==> config.mk <==
export PLATFORM = ihp-sg13g2
export DESIGN_NAME = pipeline_hazard_ctrl
export DESIGN_NICKNAME = d
export VERILOG_FILES = /design/src/rtl/control_unit_types_pkg.sv /design/src/rtl/cpu_types_pkg.sv /design/src/rtl/pipeline_hazard_ctrl_perf_counter.sv /design/src/rtl/pipeline_hazard_ctrl.sv
export SDC_FILE = /design/constraint.sdc
export NUM_CORES = 1
export LEC_CHECK = 0
export ABC_AREA = 1
export ABC_CLOCK_PERIOD_IN_PS = 910
export BUFFER_PORTS_ARGS = -buffer_cell sg13g2_buf_2
export CAP_MARGIN = 20
export CORE_AREA = 20 20 83 86
export CTS_CLUSTER_DIAMETER = 50
export DETAILED_ROUTE_END_ITERATION = 12
export DIE_AREA = 0 0 103 106
export GPL_ROUTABILITY_DRIVEN = 1
export GPL_TIMING_DRIVEN = 0
export PLACE_DENSITY_LB_ADDON = 0.12
export SYNTH_ARGS = -nofsm -noshare
export SYNTH_HDL_FRONTEND = slang
export SYNTH_SLANG_ARGS = --single-unit
export TNS_END_PERCENT = 50
==> constraint.sdc <==
create_clock -name CLK -period 0.91 [get_ports CLK]
set_input_delay 0.182 -clock CLK [delete_from_list [all_inputs] [get_ports CLK]]
set_output_delay 0.182 -clock CLK [all_outputs]
set_load 0.05 [all_outputs]
==> src/rtl/control_unit_types_pkg.sv <==
// Control-unit types: hazard sequencer state encoding.
package control_unit_types_pkg;

    typedef enum logic {
        RUN    = 1'b0,
        HALTED = 1'b1
    } hz_state_t;

endpackage

==> src/rtl/cpu_types_pkg.sv <==
// Shared CPU datapath types: register index and machine word.
package cpu_types_pkg;

    localparam int unsigned REG_W  = 5;
    localparam int unsigned WORD_W = 32;

    typedef logic [REG_W-1:0]  regbits_t;
    typedef logic [WORD_W-1:0] word_t;

    localparam word_t WORD_MAX = '1;

endpackage

==> src/rtl/pipeline_hazard_ctrl_perf_counter.sv <==
// Saturating 32-bit event counter for the hazard controller's perf outputs.
// Built only when HAZARD_PERF_EN is defined.
`ifdef HAZARD_PERF_EN
module hazard_perf_counter
    import cpu_types_pkg::*;
(
    input  logic        CLK,
    input  logic        nRST,
    input  logic        inc,
    output logic [31:0] cnt
);

    word_t cnt_q, cnt_d;

    always_comb begin
        cnt_d = cnt_q;
        if (inc && (cnt_q != WORD_MAX)) begin
            cnt_d = cnt_q + WORD_W'(1);
        end
    end

    always_ff @(posedge CLK or negedge nRST) begin
        if (!nRST) begin
            cnt_q <= '0;
        end else begin
            cnt_q <= cnt_d;
        end
    end

    assign cnt = cnt_q;

endmodule
`endif

==> src/rtl/pipeline_hazard_ctrl.sv <==
// Pipeline register sequencer: per-stage enables/flushes from cache hits, load-use, redirects and halt.
// Define HAZARD_PERF_EN to add the stall_cnt / flush_cnt performance counters.
module pipeline_hazard_ctrl
    import cpu_types_pkg::*;
    import control_unit_types_pkg::*;
#(
    parameter int unsigned REGW = 5
) (
    input  logic            CLK,
    input  logic            nRST,
    input  logic            ihit,
    input  logic            dhit,
    input  logic            mem_dREN,
    input  logic            mem_dWEN,
    input  logic            mem_halt,
    input  logic            ex_dREN,
    input  logic            ex_RegWEN,
    input  logic [REGW-1:0] ex_rt,
    input  logic [REGW-1:0] id_rs,
    input  logic [REGW-1:0] id_rt,
    input  logic            br_taken,
    output logic            pc_en,
    output logic            ifid_en,
    output logic            idex_en,
    output logic            exmem_en,
    output logic            memwb_en,
    output logic            ifid_flush,
    output logic            idex_flush,
    output logic            exmem_flush,
    output logic            dmem_mask,
`ifdef HAZARD_PERF_EN
    output logic [31:0]     stall_cnt,
    output logic [31:0]     flush_cnt,
`endif
    output logic            halt
);

    hz_state_t state_q, state_d;
    logic      dmem_done_q, dmem_done_d;
    logic      halt_q, halt_d;

    logic mem_acc_c, mem_ok_c, advance_c, load_use_c, run_c;

    // Hazard terms; advance only exists while running and out of reset
    always_comb begin
        run_c      = nRST && (state_q == RUN);
        mem_acc_c  = mem_dREN | mem_dWEN;
        mem_ok_c   = ~mem_acc_c | dhit | dmem_done_q;
        advance_c  = run_c & ihit & mem_ok_c;
        load_use_c = ex_dREN & ex_RegWEN & (ex_rt != '0)
                   & ((ex_rt == id_rs) | (ex_rt == id_rt));
    end

    always_comb begin
        state_d     = state_q;
        dmem_done_d = dmem_done_q;
        halt_d      = halt_q;
        pc_en       = 1'b0;
        ifid_en     = 1'b0;
        idex_en     = 1'b0;
        exmem_en    = 1'b0;
        memwb_en    = 1'b0;
        ifid_flush  = 1'b0;
        idex_flush  = 1'b0;
        exmem_flush = 1'b0;
        dmem_mask   = 1'b0;

        case (state_q)
            RUN: begin
                dmem_mask = dmem_done_q;
                if (advance_c) begin
                    dmem_done_d = 1'b0;
                    exmem_en    = 1'b1;
                    memwb_en    = 1'b1;
                    idex_en     = 1'b1;
                    // Redirect squashes the younger instructions, so a load-use bubble is moot
                    if (br_taken) begin
                        pc_en       = 1'b1;
                        ifid_en     = 1'b1;
                        ifid_flush  = 1'b1;
                        idex_flush  = 1'b1;
                        exmem_flush = 1'b1;
                    end else if (load_use_c) begin
                        idex_flush  = 1'b1;
                    end else begin
                        pc_en       = 1'b1;
                        ifid_en     = 1'b1;
                    end
                    if (mem_halt) begin
                        state_d = HALTED;
                        halt_d  = 1'b1;
                    end
                end else if (mem_acc_c && dhit && !ihit) begin
                    dmem_done_d = 1'b1;
                end
            end
            HALTED: begin
                dmem_done_d = 1'b0;
                halt_d      = 1'b1;
            end
            default: begin
                state_d = RUN;
            end
        endcase

        if (!nRST) begin
            pc_en       = 1'b0;
            ifid_en     = 1'b0;
            idex_en     = 1'b0;
            exmem_en    = 1'b0;
            memwb_en    = 1'b0;
            ifid_flush  = 1'b0;
            idex_flush  = 1'b0;
            exmem_flush = 1'b0;
            dmem_mask   = 1'b0;
        end
    end

    always_ff @(posedge CLK or negedge nRST) begin
        if (!nRST) begin
            state_q     <= RUN;
            dmem_done_q <= 1'b0;
            halt_q      <= 1'b0;
        end else begin
            state_q     <= state_d;
            dmem_done_q <= dmem_done_d;
            halt_q      <= halt_d;
        end
    end

    assign halt = halt_q;

`ifdef HAZARD_PERF_EN
    logic stall_inc_c, flush_inc_c;

    // A load-use bubble counts as a stall even though the back end advances
    always_comb begin
        stall_inc_c = run_c & (~advance_c | (load_use_c & ~br_taken));
        flush_inc_c = advance_c & br_taken;
    end

    hazard_perf_counter u_stall_cnt (
        .CLK  (CLK),
        .nRST (nRST),
        .inc  (stall_inc_c),
        .cnt  (stall_cnt)
    );

    hazard_perf_counter u_flush_cnt (
        .CLK  (CLK),
        .nRST (nRST),
        .inc  (flush_inc_c),
        .cnt  (flush_cnt)
    );
`endif

endmodule

==> flow_summary.ini, run 1 <==
[clock_network]
cts_hold_buf = 0
cts.sinks = 3
clock_path_buffers = 2
cts_root_buf = buf_2
clk_pin_slew_ps = 30
cts_buffers = 3
cts_max_level = 1
clock_latency_ps = 140
tritoncts = built

[floorplan]
start_util_pct = 16.3
dieWidth_um = 103
dieArea_mm2 = 0.0109
coreArea_mm2 = 0.00377
die_h_um = 106
row_count = 16
n_tap_cell = 0
ioPinCount = 35

[grt]
grt_max_degree = 6
grt_overflow = 0
grtUsageTotal_pct = 2.64
first_global_vias = 465
grt_pass1_wl_mm = 2.99
antenna_found_initial = 0

[place]
port_buffers = 34
place_area_um2 = 969
place.gp.congestion = 0.524
place_ws_ps = -265
post-dp-hpwl_mm = 1.73

[min_path]
hold_class = in2reg

[finish]
area_delta_synth_final_pct = 136
fill_cells = 243
antenna_cells = 0
nets = 120
stdcell_area_mm2 = 0.00145
drive_above_1_share_pct = 66.0

[sta]
max_freq_mhz = 934
slew_headroom_pct = 95.4
hold_viol = 0
drv_fanout = 0
timing.hold.ws_ps = 244
setup_viol = 8
grt_setup_unrepaired = yes
fin_crit_sh_pct = 118
slew_viol_final = 0
finalClockSkew_ps = 3.21
worst_pin_slew_ps = 115
period_minus_slack_ps = 1070
fin_ws_ps = -161

[outcome]
status = complete, but fails checks
violations = setup timing

[drt]
avgRoutedWirePerCell_um = 22.8
via_count = 417
detail-route-antenna-nets = 0
first_iter_violations = 7
drt_wl_total_mm = 2.15
vias_per_cell = 4.44
drt_drc_violations_left = 0
first_pass_iters = 3

[worst_setup_path]
cp_data_arrival_time_ps = 890
startpoint_type = flop
cp.required_ps = 730
cp_max_fo = 3
crit_path_end_kind = primary output
worst-setup-path-type = reg2out

[power]
ir_worst_vdd_v = 0.00311
p_per_area_mw_per_mm2 = 433
leakagePower_nw = 164

[synthesis]
syn_inst = 51
ys_ff_latch = 3
synth_area_leaders = dfrbpq_1 (24%), xnor2_1 (16%), nand2_1 (9.4%), nand2_2 (7.1%), xor2_1 (7.1%)
synth_top_area_cell = dfrbpq_1
synth_nets = 76
yosysUniqueCellTypes = 18
syn_area_um2 = 617
yosysSeqAreaShare_pct = 23.8
syn_area_per_cell_um2 = 12.1
synth_top_area_share_pct = 23.8
ys_warn_count = 1

[job]
max-cap-violations = 0
## worst max-delay path, cell delays in order (launching register included)
cell,delay (ps)
dfrbpq_2,190
nor3_2,80
nor2b_2,140
buf_2,100
nand2_2,40
nand2_2,50
buf_8,80
buf_16,70
## per-layer routing
| metal | track usage [%] | vias to the layer above | routed length [um] |
|---|---|---|---|
| Metal1 | - | 241 | - |
| Metal2 | 7.45 | 176 | 1430 |
| Metal3 | 3.69 | 0 | 715 |
| Metal4 | 0 | 0 | 0 |
| Metal5 | 0 | - | 0 |
## registers in the layout, indices dropped and copies added (netlist names)
signal / count
dmem_done_q: 1
state_q: 1
halt: 1
## synth_stat cells (all sizes together)
cell type	count
and2	1
nand2	12
buf	4
nor2	5
xor2	3
inv	5
nand3	1
a21oi	2
nor2b	1
dfrbpq	3
xnor2	7
nor3	5
nand3b	1
nand2b	1
## cells in the final DEF (no fill, tap or decap), drive strengths merged
cell    Yosys  routed
nand3b      1       1
nand2      12      12
nor2b       1       1
nor3        5       5
nand2b      1       1
nor2        5       5
a21oi       2       2
nand3       1       1
and2        1       1
dfrbpq      3       3
xnor2       7       7
buf         4      46
inv         5       6
xor2        3       3
## cell type report
cell class	instances	area [um2]	share of cell area, %
Multi-Input combinational cell	39	441	30.3
Clock buffer	3	27.2	1.87
Inverter	5	47.2	3.25
Timing Repair Buffer	39	689	47.4
Clock inverter	1	5.44	0.375
Sequential cell	3	149	10.2
Buffer	4	94.3	6.49
## report_power, final
part	switching (mW)	internal, mW
Combinational	0.125	0.187
Clock	0.0435	0.0675
Sequential	0.00705	0.198
Total	0.176	0.453
## through the flow
step	utilization (%)	power, mW	TNS, ps	instances
2_1_floorplan	-	0.327	-1230	51
3_3_place_gp	25.7	0.403	-1440	85
3_5_place_dp	25.7	0.401	-1430	85
4_1_cts	32.0	0.567	-1150	91
5_1_grt	38.5	0.662	-1300	94
6_report	38.5	0.629	-891	94
## worst paths after layout
kind	from	cells past startpoint	end	slack (ps)
hold / removal	mem_halt	3	state_q	240
max in group asynchronous	nRST	1	dmem_done_q	640
setup reg to reg	state_q	7	halt	40
setup / recovery	state_q	7	pc_en	-160
min in group asynchronous	nRST	1	state_q	250
hold reg to reg	halt	1	halt	290
## kinds of logic after synthesis
kind of cell / Yosys count / synth area share [%]
buffers and inverters: 9 / 9.41
and+or+nand+nor: 27 / 39.4
DFF: 3 / 23.8
xor gates and xnor gates: 10 / 23.5
AOI/OAI and AO/OA: 2 / 3.82
## what timing repair did
item / 4_1_cts / 5_1_grt
gates resized for setup: 20 / 22
setup endpoints to repair: 8 / 9
pin swaps: 4 / 11
setup buffers: 2 / 3
No activity file was read; power rests on OpenSTA's default activity.
==> inputs of run 2 (changes only) <==
--- a/config.mk
+++ b/config.mk
@@ -16,6 +16,7 @@
 export GPL_ROUTABILITY_DRIVEN = 1
 export GPL_TIMING_DRIVEN = 0
 export PLACE_DENSITY_LB_ADDON = 0.12
+export SETUP_SLACK_MARGIN = 0.2
 export SYNTH_ARGS = -nofsm -noshare
 export SYNTH_HDL_FRONTEND = slang
 export SYNTH_SLANG_ARGS = --single-unit
==> flow_summary.ini, run 2 (same netlist as run 1, synthesis figures left out) <==
[place]
place_area_um2 = 969
port_buffers = 34
post-dp-hpwl_mm = 1.73
place.gp.congestion = 0.524
dp.cells = 85

[floorplan]
dieWidth_um = 103
row_count = 16
coreArea_mm2 = 0.00377
die_h_um = 106
n_tap_cell = 0
start_util_pct = 16.3
ioPinCount = 35
dieArea_mm2 = 0.0109

[drt]
vias_per_cell = 4.27
first_pass_iters = 3
first_iter_violations = 4
via_count = 406
drt_drc_violations_left = 0
drt_wl_total_mm = 2.16
detail-route-antenna-nets = 0
avgRoutedWirePerCell_um = 22.8

[grt]
grt_max_degree = 6
grt_overflow = 0
grtUsageTotal_pct = 2.64
grt_pass1_wl_mm = 2.99
first_global_vias = 467
antenna_found_initial = 0

[sta]
fin_crit_sh_pct = 118
period_minus_slack_ps = 1070
fin_ws_ps = -159
fin_setup_tns_ps = -858
hold_viol = 0
grt_setup_unrepaired = yes
worst_pin_slew_ps = 115
max_freq_mhz = 935
finalClockSkew_ps = 3.47
slew_headroom_pct = 95.4
drv_fanout = 0
setup_viol = 8
slew_viol_final = 0

[worst_setup_path]
critPathMaxStageDelay_ps = 180
cp_data_arrival_time_ps = 890
cp_max_fo = 3
crit_path_frequent_cell = nand2_2
crit_path_cell_trace = nor3_2 -> nor2b_2 -> buf_2 -> nand2_2 -> nand2_2 -> buf_8 -> buf_16
worst-setup-path-type = reg2out
startpoint_type = flop
crit_path_end_kind = primary output
cp.required_ps = 730
slowest_stage = dfrbpq_2

[finish]
final_cells = 95
nets = 121
multi_input_area_um2 = 441
area_delta_synth_final_pct = 137
mostFrequentLayoutCell = buf_2
antenna_cells = 0
fill_cells = 246
stdcell_area_mm2 = 0.00146
regArea_um2 = 149
drive_above_1_share_pct = 65.3
layout_common_cells = buf_2 (25), buf_8 (12), nand2_2 (8)

[power]
ir_worst_vdd_v = 0.00313
p_per_area_mw_per_mm2 = 431
leakagePower_nw = 163

[clock_network]
tritoncts = built
cts.sinks = 3
clk_pin_slew_ps = 30
cts_root_buf = buf_2
clock_latency_ps = 140
clock_path_buffers = 2
cts_buffers = 3
cts_max_level = 1

[outcome]
status = complete, but fails checks
violations = setup timing

[min_path]
hold_class = in2reg

[job]
max-cap-violations = 0
==> run 2: cell types whose count changed in the layout (fill, tap and decap cells not counted), sizes merged <==
| cell | delta |
|---|---|
| buf | +1 |
==> run 2: stage by stage <==
step	setup slack (ps)	power [mW]	hold slack, ps	util [%]
2_1_floorplan	-280	0.327	263	-
3_3_place_gp	-270	0.403	276	25.7
3_5_place_dp	-265	0.401	276	25.7
4_1_cts	-170	0.570	240	32.4
5_1_grt	-236	0.663	244	38.7
6_report	-159	0.630	244	38.7
==> run 2: layout make-up <==
| cell class | instances | area share (%) |
|---|---|---|
| timing repair buffer | 40 | 47.7 |
| multi-input combinational | 39 | 30.2 |
| sequential | 3 | 10.2 |
| buffer | 4 | 6.46 |
| inverter | 5 | 3.23 |
| clock buffer | 3 | 1.86 |
| clock inverter | 1 | 0.373 |
==> run 2: worst paths after layout <==
kind                       startpoint          end  slack (ps)  cells after the start
hold / removal               mem_halt      state_q         240                      3
setup reg to reg              state_q         halt          40                      7
hold reg to reg                  halt         halt         290                      1
max in group asynchronous        nRST  dmem_done_q         640                      1
setup / recovery              state_q        pc_en        -160                      7
min in group asynchronous        nRST      state_q         250                      1
==> run 2: per-layer routing <==
layer / up-vias / wire (um) / GRT usage [%] / share of wire [%]
Metal5: - / 0 / 0 / 0
Metal1: 243 / - / - / -
Metal4: 0 / 0 / 0 / 0
Metal2: 163 / 1470 / 7.45 / 68
Metal3: 0 / 694 / 3.69 / 32
==> run 2: where the power goes <==
part,switching (mW),internal [mW]
combinational,0.126,0.188
sequential,0.00696,0.198
clock,0.0433,0.0675
total,0.177,0.453
==> run 2: worst max-delay path: cells and delay by family (launching register included) <==
family | cells | cell delay [ps]
AND/OR/NAND/NOR | 4 | 310
buffers and inverters | 3 | 250
flip-flops | 1 | 180
==> run 2: repair_timing <==
action	CTS	global route
resized for setup	22	20
endpoints found under the setup margin	12	12
hold buffers	0	0
pin swaps	4	11
setup buffers	2	4
==> inputs of run 3 (changes only) <==
--- a/config.mk
+++ b/config.mk
@@ -5,12 +5,10 @@
 export SDC_FILE = /design/constraint.sdc
 export NUM_CORES = 1
 export LEC_CHECK = 0
-export ABC_AREA = 1
 export ABC_CLOCK_PERIOD_IN_PS = 910
 export BUFFER_PORTS_ARGS = -buffer_cell sg13g2_buf_2
 export CAP_MARGIN = 20
 export CORE_AREA = 20 20 83 86
-export CTS_CLUSTER_DIAMETER = 50
 export DETAILED_ROUTE_END_ITERATION = 12
 export DIE_AREA = 0 0 103 106
 export GPL_ROUTABILITY_DRIVEN = 1
==> flow_summary.ini, run 3 <==
[outcome]
status = complete, but fails checks
violations = setup timing

[floorplan]
ioPinCount = 35
dieArea_mm2 = 0.0109
dieWidth_um = 103
coreArea_mm2 = 0.00377
die_h_um = 106
row_count = 16
n_tap_cell = 0
start_util_pct = 15.3

[job]
max-cap-violations = 0

[finish]
final_cells = 85
area_delta_synth_final_pct = 160
stdcell_area_mm2 = 0.00150
drive_above_1_share_pct = 62.4
fill_cells = 240
regArea_um2 = 149
antenna_cells = 0
finalCoreUtilization_pct = 39.8
mostFrequentLayoutCell = buf_2
multi_input_area_um2 = 412
layout_common_cells = buf_2 (20), buf_8 (13), xor2_1 (10)
nets = 111

[clock_network]
clk_pin_slew_ps = 30
clock_latency_ps = 140
cts.sinks = 3
cts_max_level = 1
cts_root_buf = buf_2
tritoncts = built
cts_buffers = 3
clock_path_buffers = 2

[drt]
vias_per_cell = 4.54
first_pass_iters = 2
wl_metal4_um = 1
first_iter_violations = 23
drt_drc_violations_left = 0
wl_metal2_mm = 1.31
via_count = 386
detail-route-antenna-nets = 0
dr_wl_metal3_um = 830
avgRoutedWirePerCell_um = 25.1
drt_wl_total_mm = 2.14

[sta]
period_minus_slack_ps = 1080
hold_viol = 0
finalClockSkew_ps = 3.58
fin_crit_sh_pct = 119
timing.hold.ws_ps = 242
max_freq_mhz = 925
fin_setup_tns_ps = -957
grt_setup_unrepaired = yes
drv_fanout = 0
worst_pin_slew_ps = 138
setup_viol = 8
fin_ws_ps = -171
slew_viol_final = 0
slew_headroom_pct = 94.5

[worst_setup_path]
critPathMaxStageDelay_ps = 120
cp_max_fo = 2
rr_endpoint = halt
crit_path_end_kind = primary output
crit_path_cell_trace = buf_16 -> xor2_1 -> nor3_2 -> a22oi_1 -> nor3_2 -> nor2b_2 -> buf_8 -> buf_16
cp.required_ps = 730
reg2reg_depth = 5
critPathLaunch = id_rs[0]
worst-setup-path-type = in2out
r2r_setup_slack_ps = 150
cp_data_arrival_time_ps = 900
r2r_start = dmem_done_q
startpoint_type = primary input
slowest_stage = nor3_2

[grt]
antenna_found_initial = 0
grt_max_degree = 6
grtUsageTotal_pct = 2.79
grt_overflow = 0
grt_pass1_wl_mm = 3.14
first_global_vias = 441

[synthesis]
yosysUniqueCellTypes = 17
synth_top_area_cell = dfrbpq_1
syn_area_per_cell_um2 = 13.4
synthTopCellsByCount = xor2_1 (10), and2_1 (4), buf_1 (4), o21ai_1 (4)
synth_nets = 68
synth_area_leaders = dfrbpq_1 (25%), xor2_1 (25%), and2_1 (6.3%), o21ai_1 (6.3%), nor3_2 (5.7%)
synth_top_area_share_pct = 25.5
ys_warn_count = 1
yosysMostFrequentCell = xor2_1
yosysSeqAreaShare_pct = 25.5
synth_ff_type = dfrbpq_1
syn_inst = 43
syn_area_um2 = 577
ys_ff_latch = 3

[place]
port_buffers = 34
dp.cells = 77
place_ws_ps = -279
place.gp.congestion = 0.492
place_area_um2 = 929
post-dp-hpwl_mm = 1.72

[power]
p_seq_share_pct = 33.0
sw_frac_of_total_pct = 26.1
internal_power_mw = 0.462
power.total_mw = 0.625
ir_worst_vdd_v = 0.00404
p_per_area_mw_per_mm2 = 416
power_frac_comb_pct = 48.8
p_clk_share_pct = 18.2
leakagePower_nw = 164
power.switching_mw = 0.163

[min_path]
hold_class = in2async
run 3: changes by cell type in the layout (fill, tap and decap cells not counted), moves of 2 or more:
cell     change
nor3_1       -3
a21o_1       +2
nand2_1      -4
xor2_1       +7
o21ai_1      +4
buf_2        -5
buf_16       +3
nand2_2      -8
and2_2       +2
xnor2_1      -7
run 3: how the worst max path moves through the flow:
stage / slack (ps) / depth (start not counted) / to
6_report: -170 / 8 / pc_en
5_1_grt: -260 / 8 / pc_en
4_1_cts: -180 / 7 / pc_en
3_5_place_dp: -280 / 8 / pc_en
3_3_place_gp: -270 / 8 / pc_en
2_1_floorplan: -240 / 4 / pc_en
run 3: logic make-up after synthesis:
| family | Yosys count | share of synthesized area [%] |
|---|---|---|
| simple gates | 16 | 28.3 |
| flops | 3 | 25.5 |
| buf+inv | 6 | 6.92 |
| xor+xnor | 10 | 25.2 |
| compound gates | 8 | 14.1 |
run 3: repair_timing:
item | 4_1_cts | 5_1_grt
endpoints found under the setup margin | 11 | 11
hold buffers | 0 | 0
setup buffers | 4 | 0
gates resized for setup | 38 | 7
pin swaps | 14 | 5
endpoints found under the hold margin | 0 | 0
run 3: final cells by class:
class	count	area share, %
Clock buffer	3	1.81
Sequential cell	3	9.90
Inverter	2	0.725
Buffer	4	6.28
Timing Repair Buffer	38	53.5
Clock inverter	1	0.362
Multi-Input combinational cell	34	27.4
run 3: layer usage:
layer   share of wire [%]  track usage (%)
Metal2                 61             7.95
Metal3                 39             3.85
Metal4              0.047                0
Metal5                  0                0
run 3: power by group through the flow:
stage	registers [mW]	clock network (mW)	logic (mW)
floorplan	0.204	0	0.108
finish	0.206	0.114	0.305
CTS	0.207	0.115	0.271
global placement	0.208	0	0.177
global route	0.208	0.129	0.322
detailed placement	0.209	0	0.178
run 3: critical path, delay by kind of cell:
family	cells	cell delay (ps)
AND/OR/NAND/NOR	3	290
XOR/XNOR	1	110
buffers and inverters	3	210
AO/OA/AOI/OAI	1	110
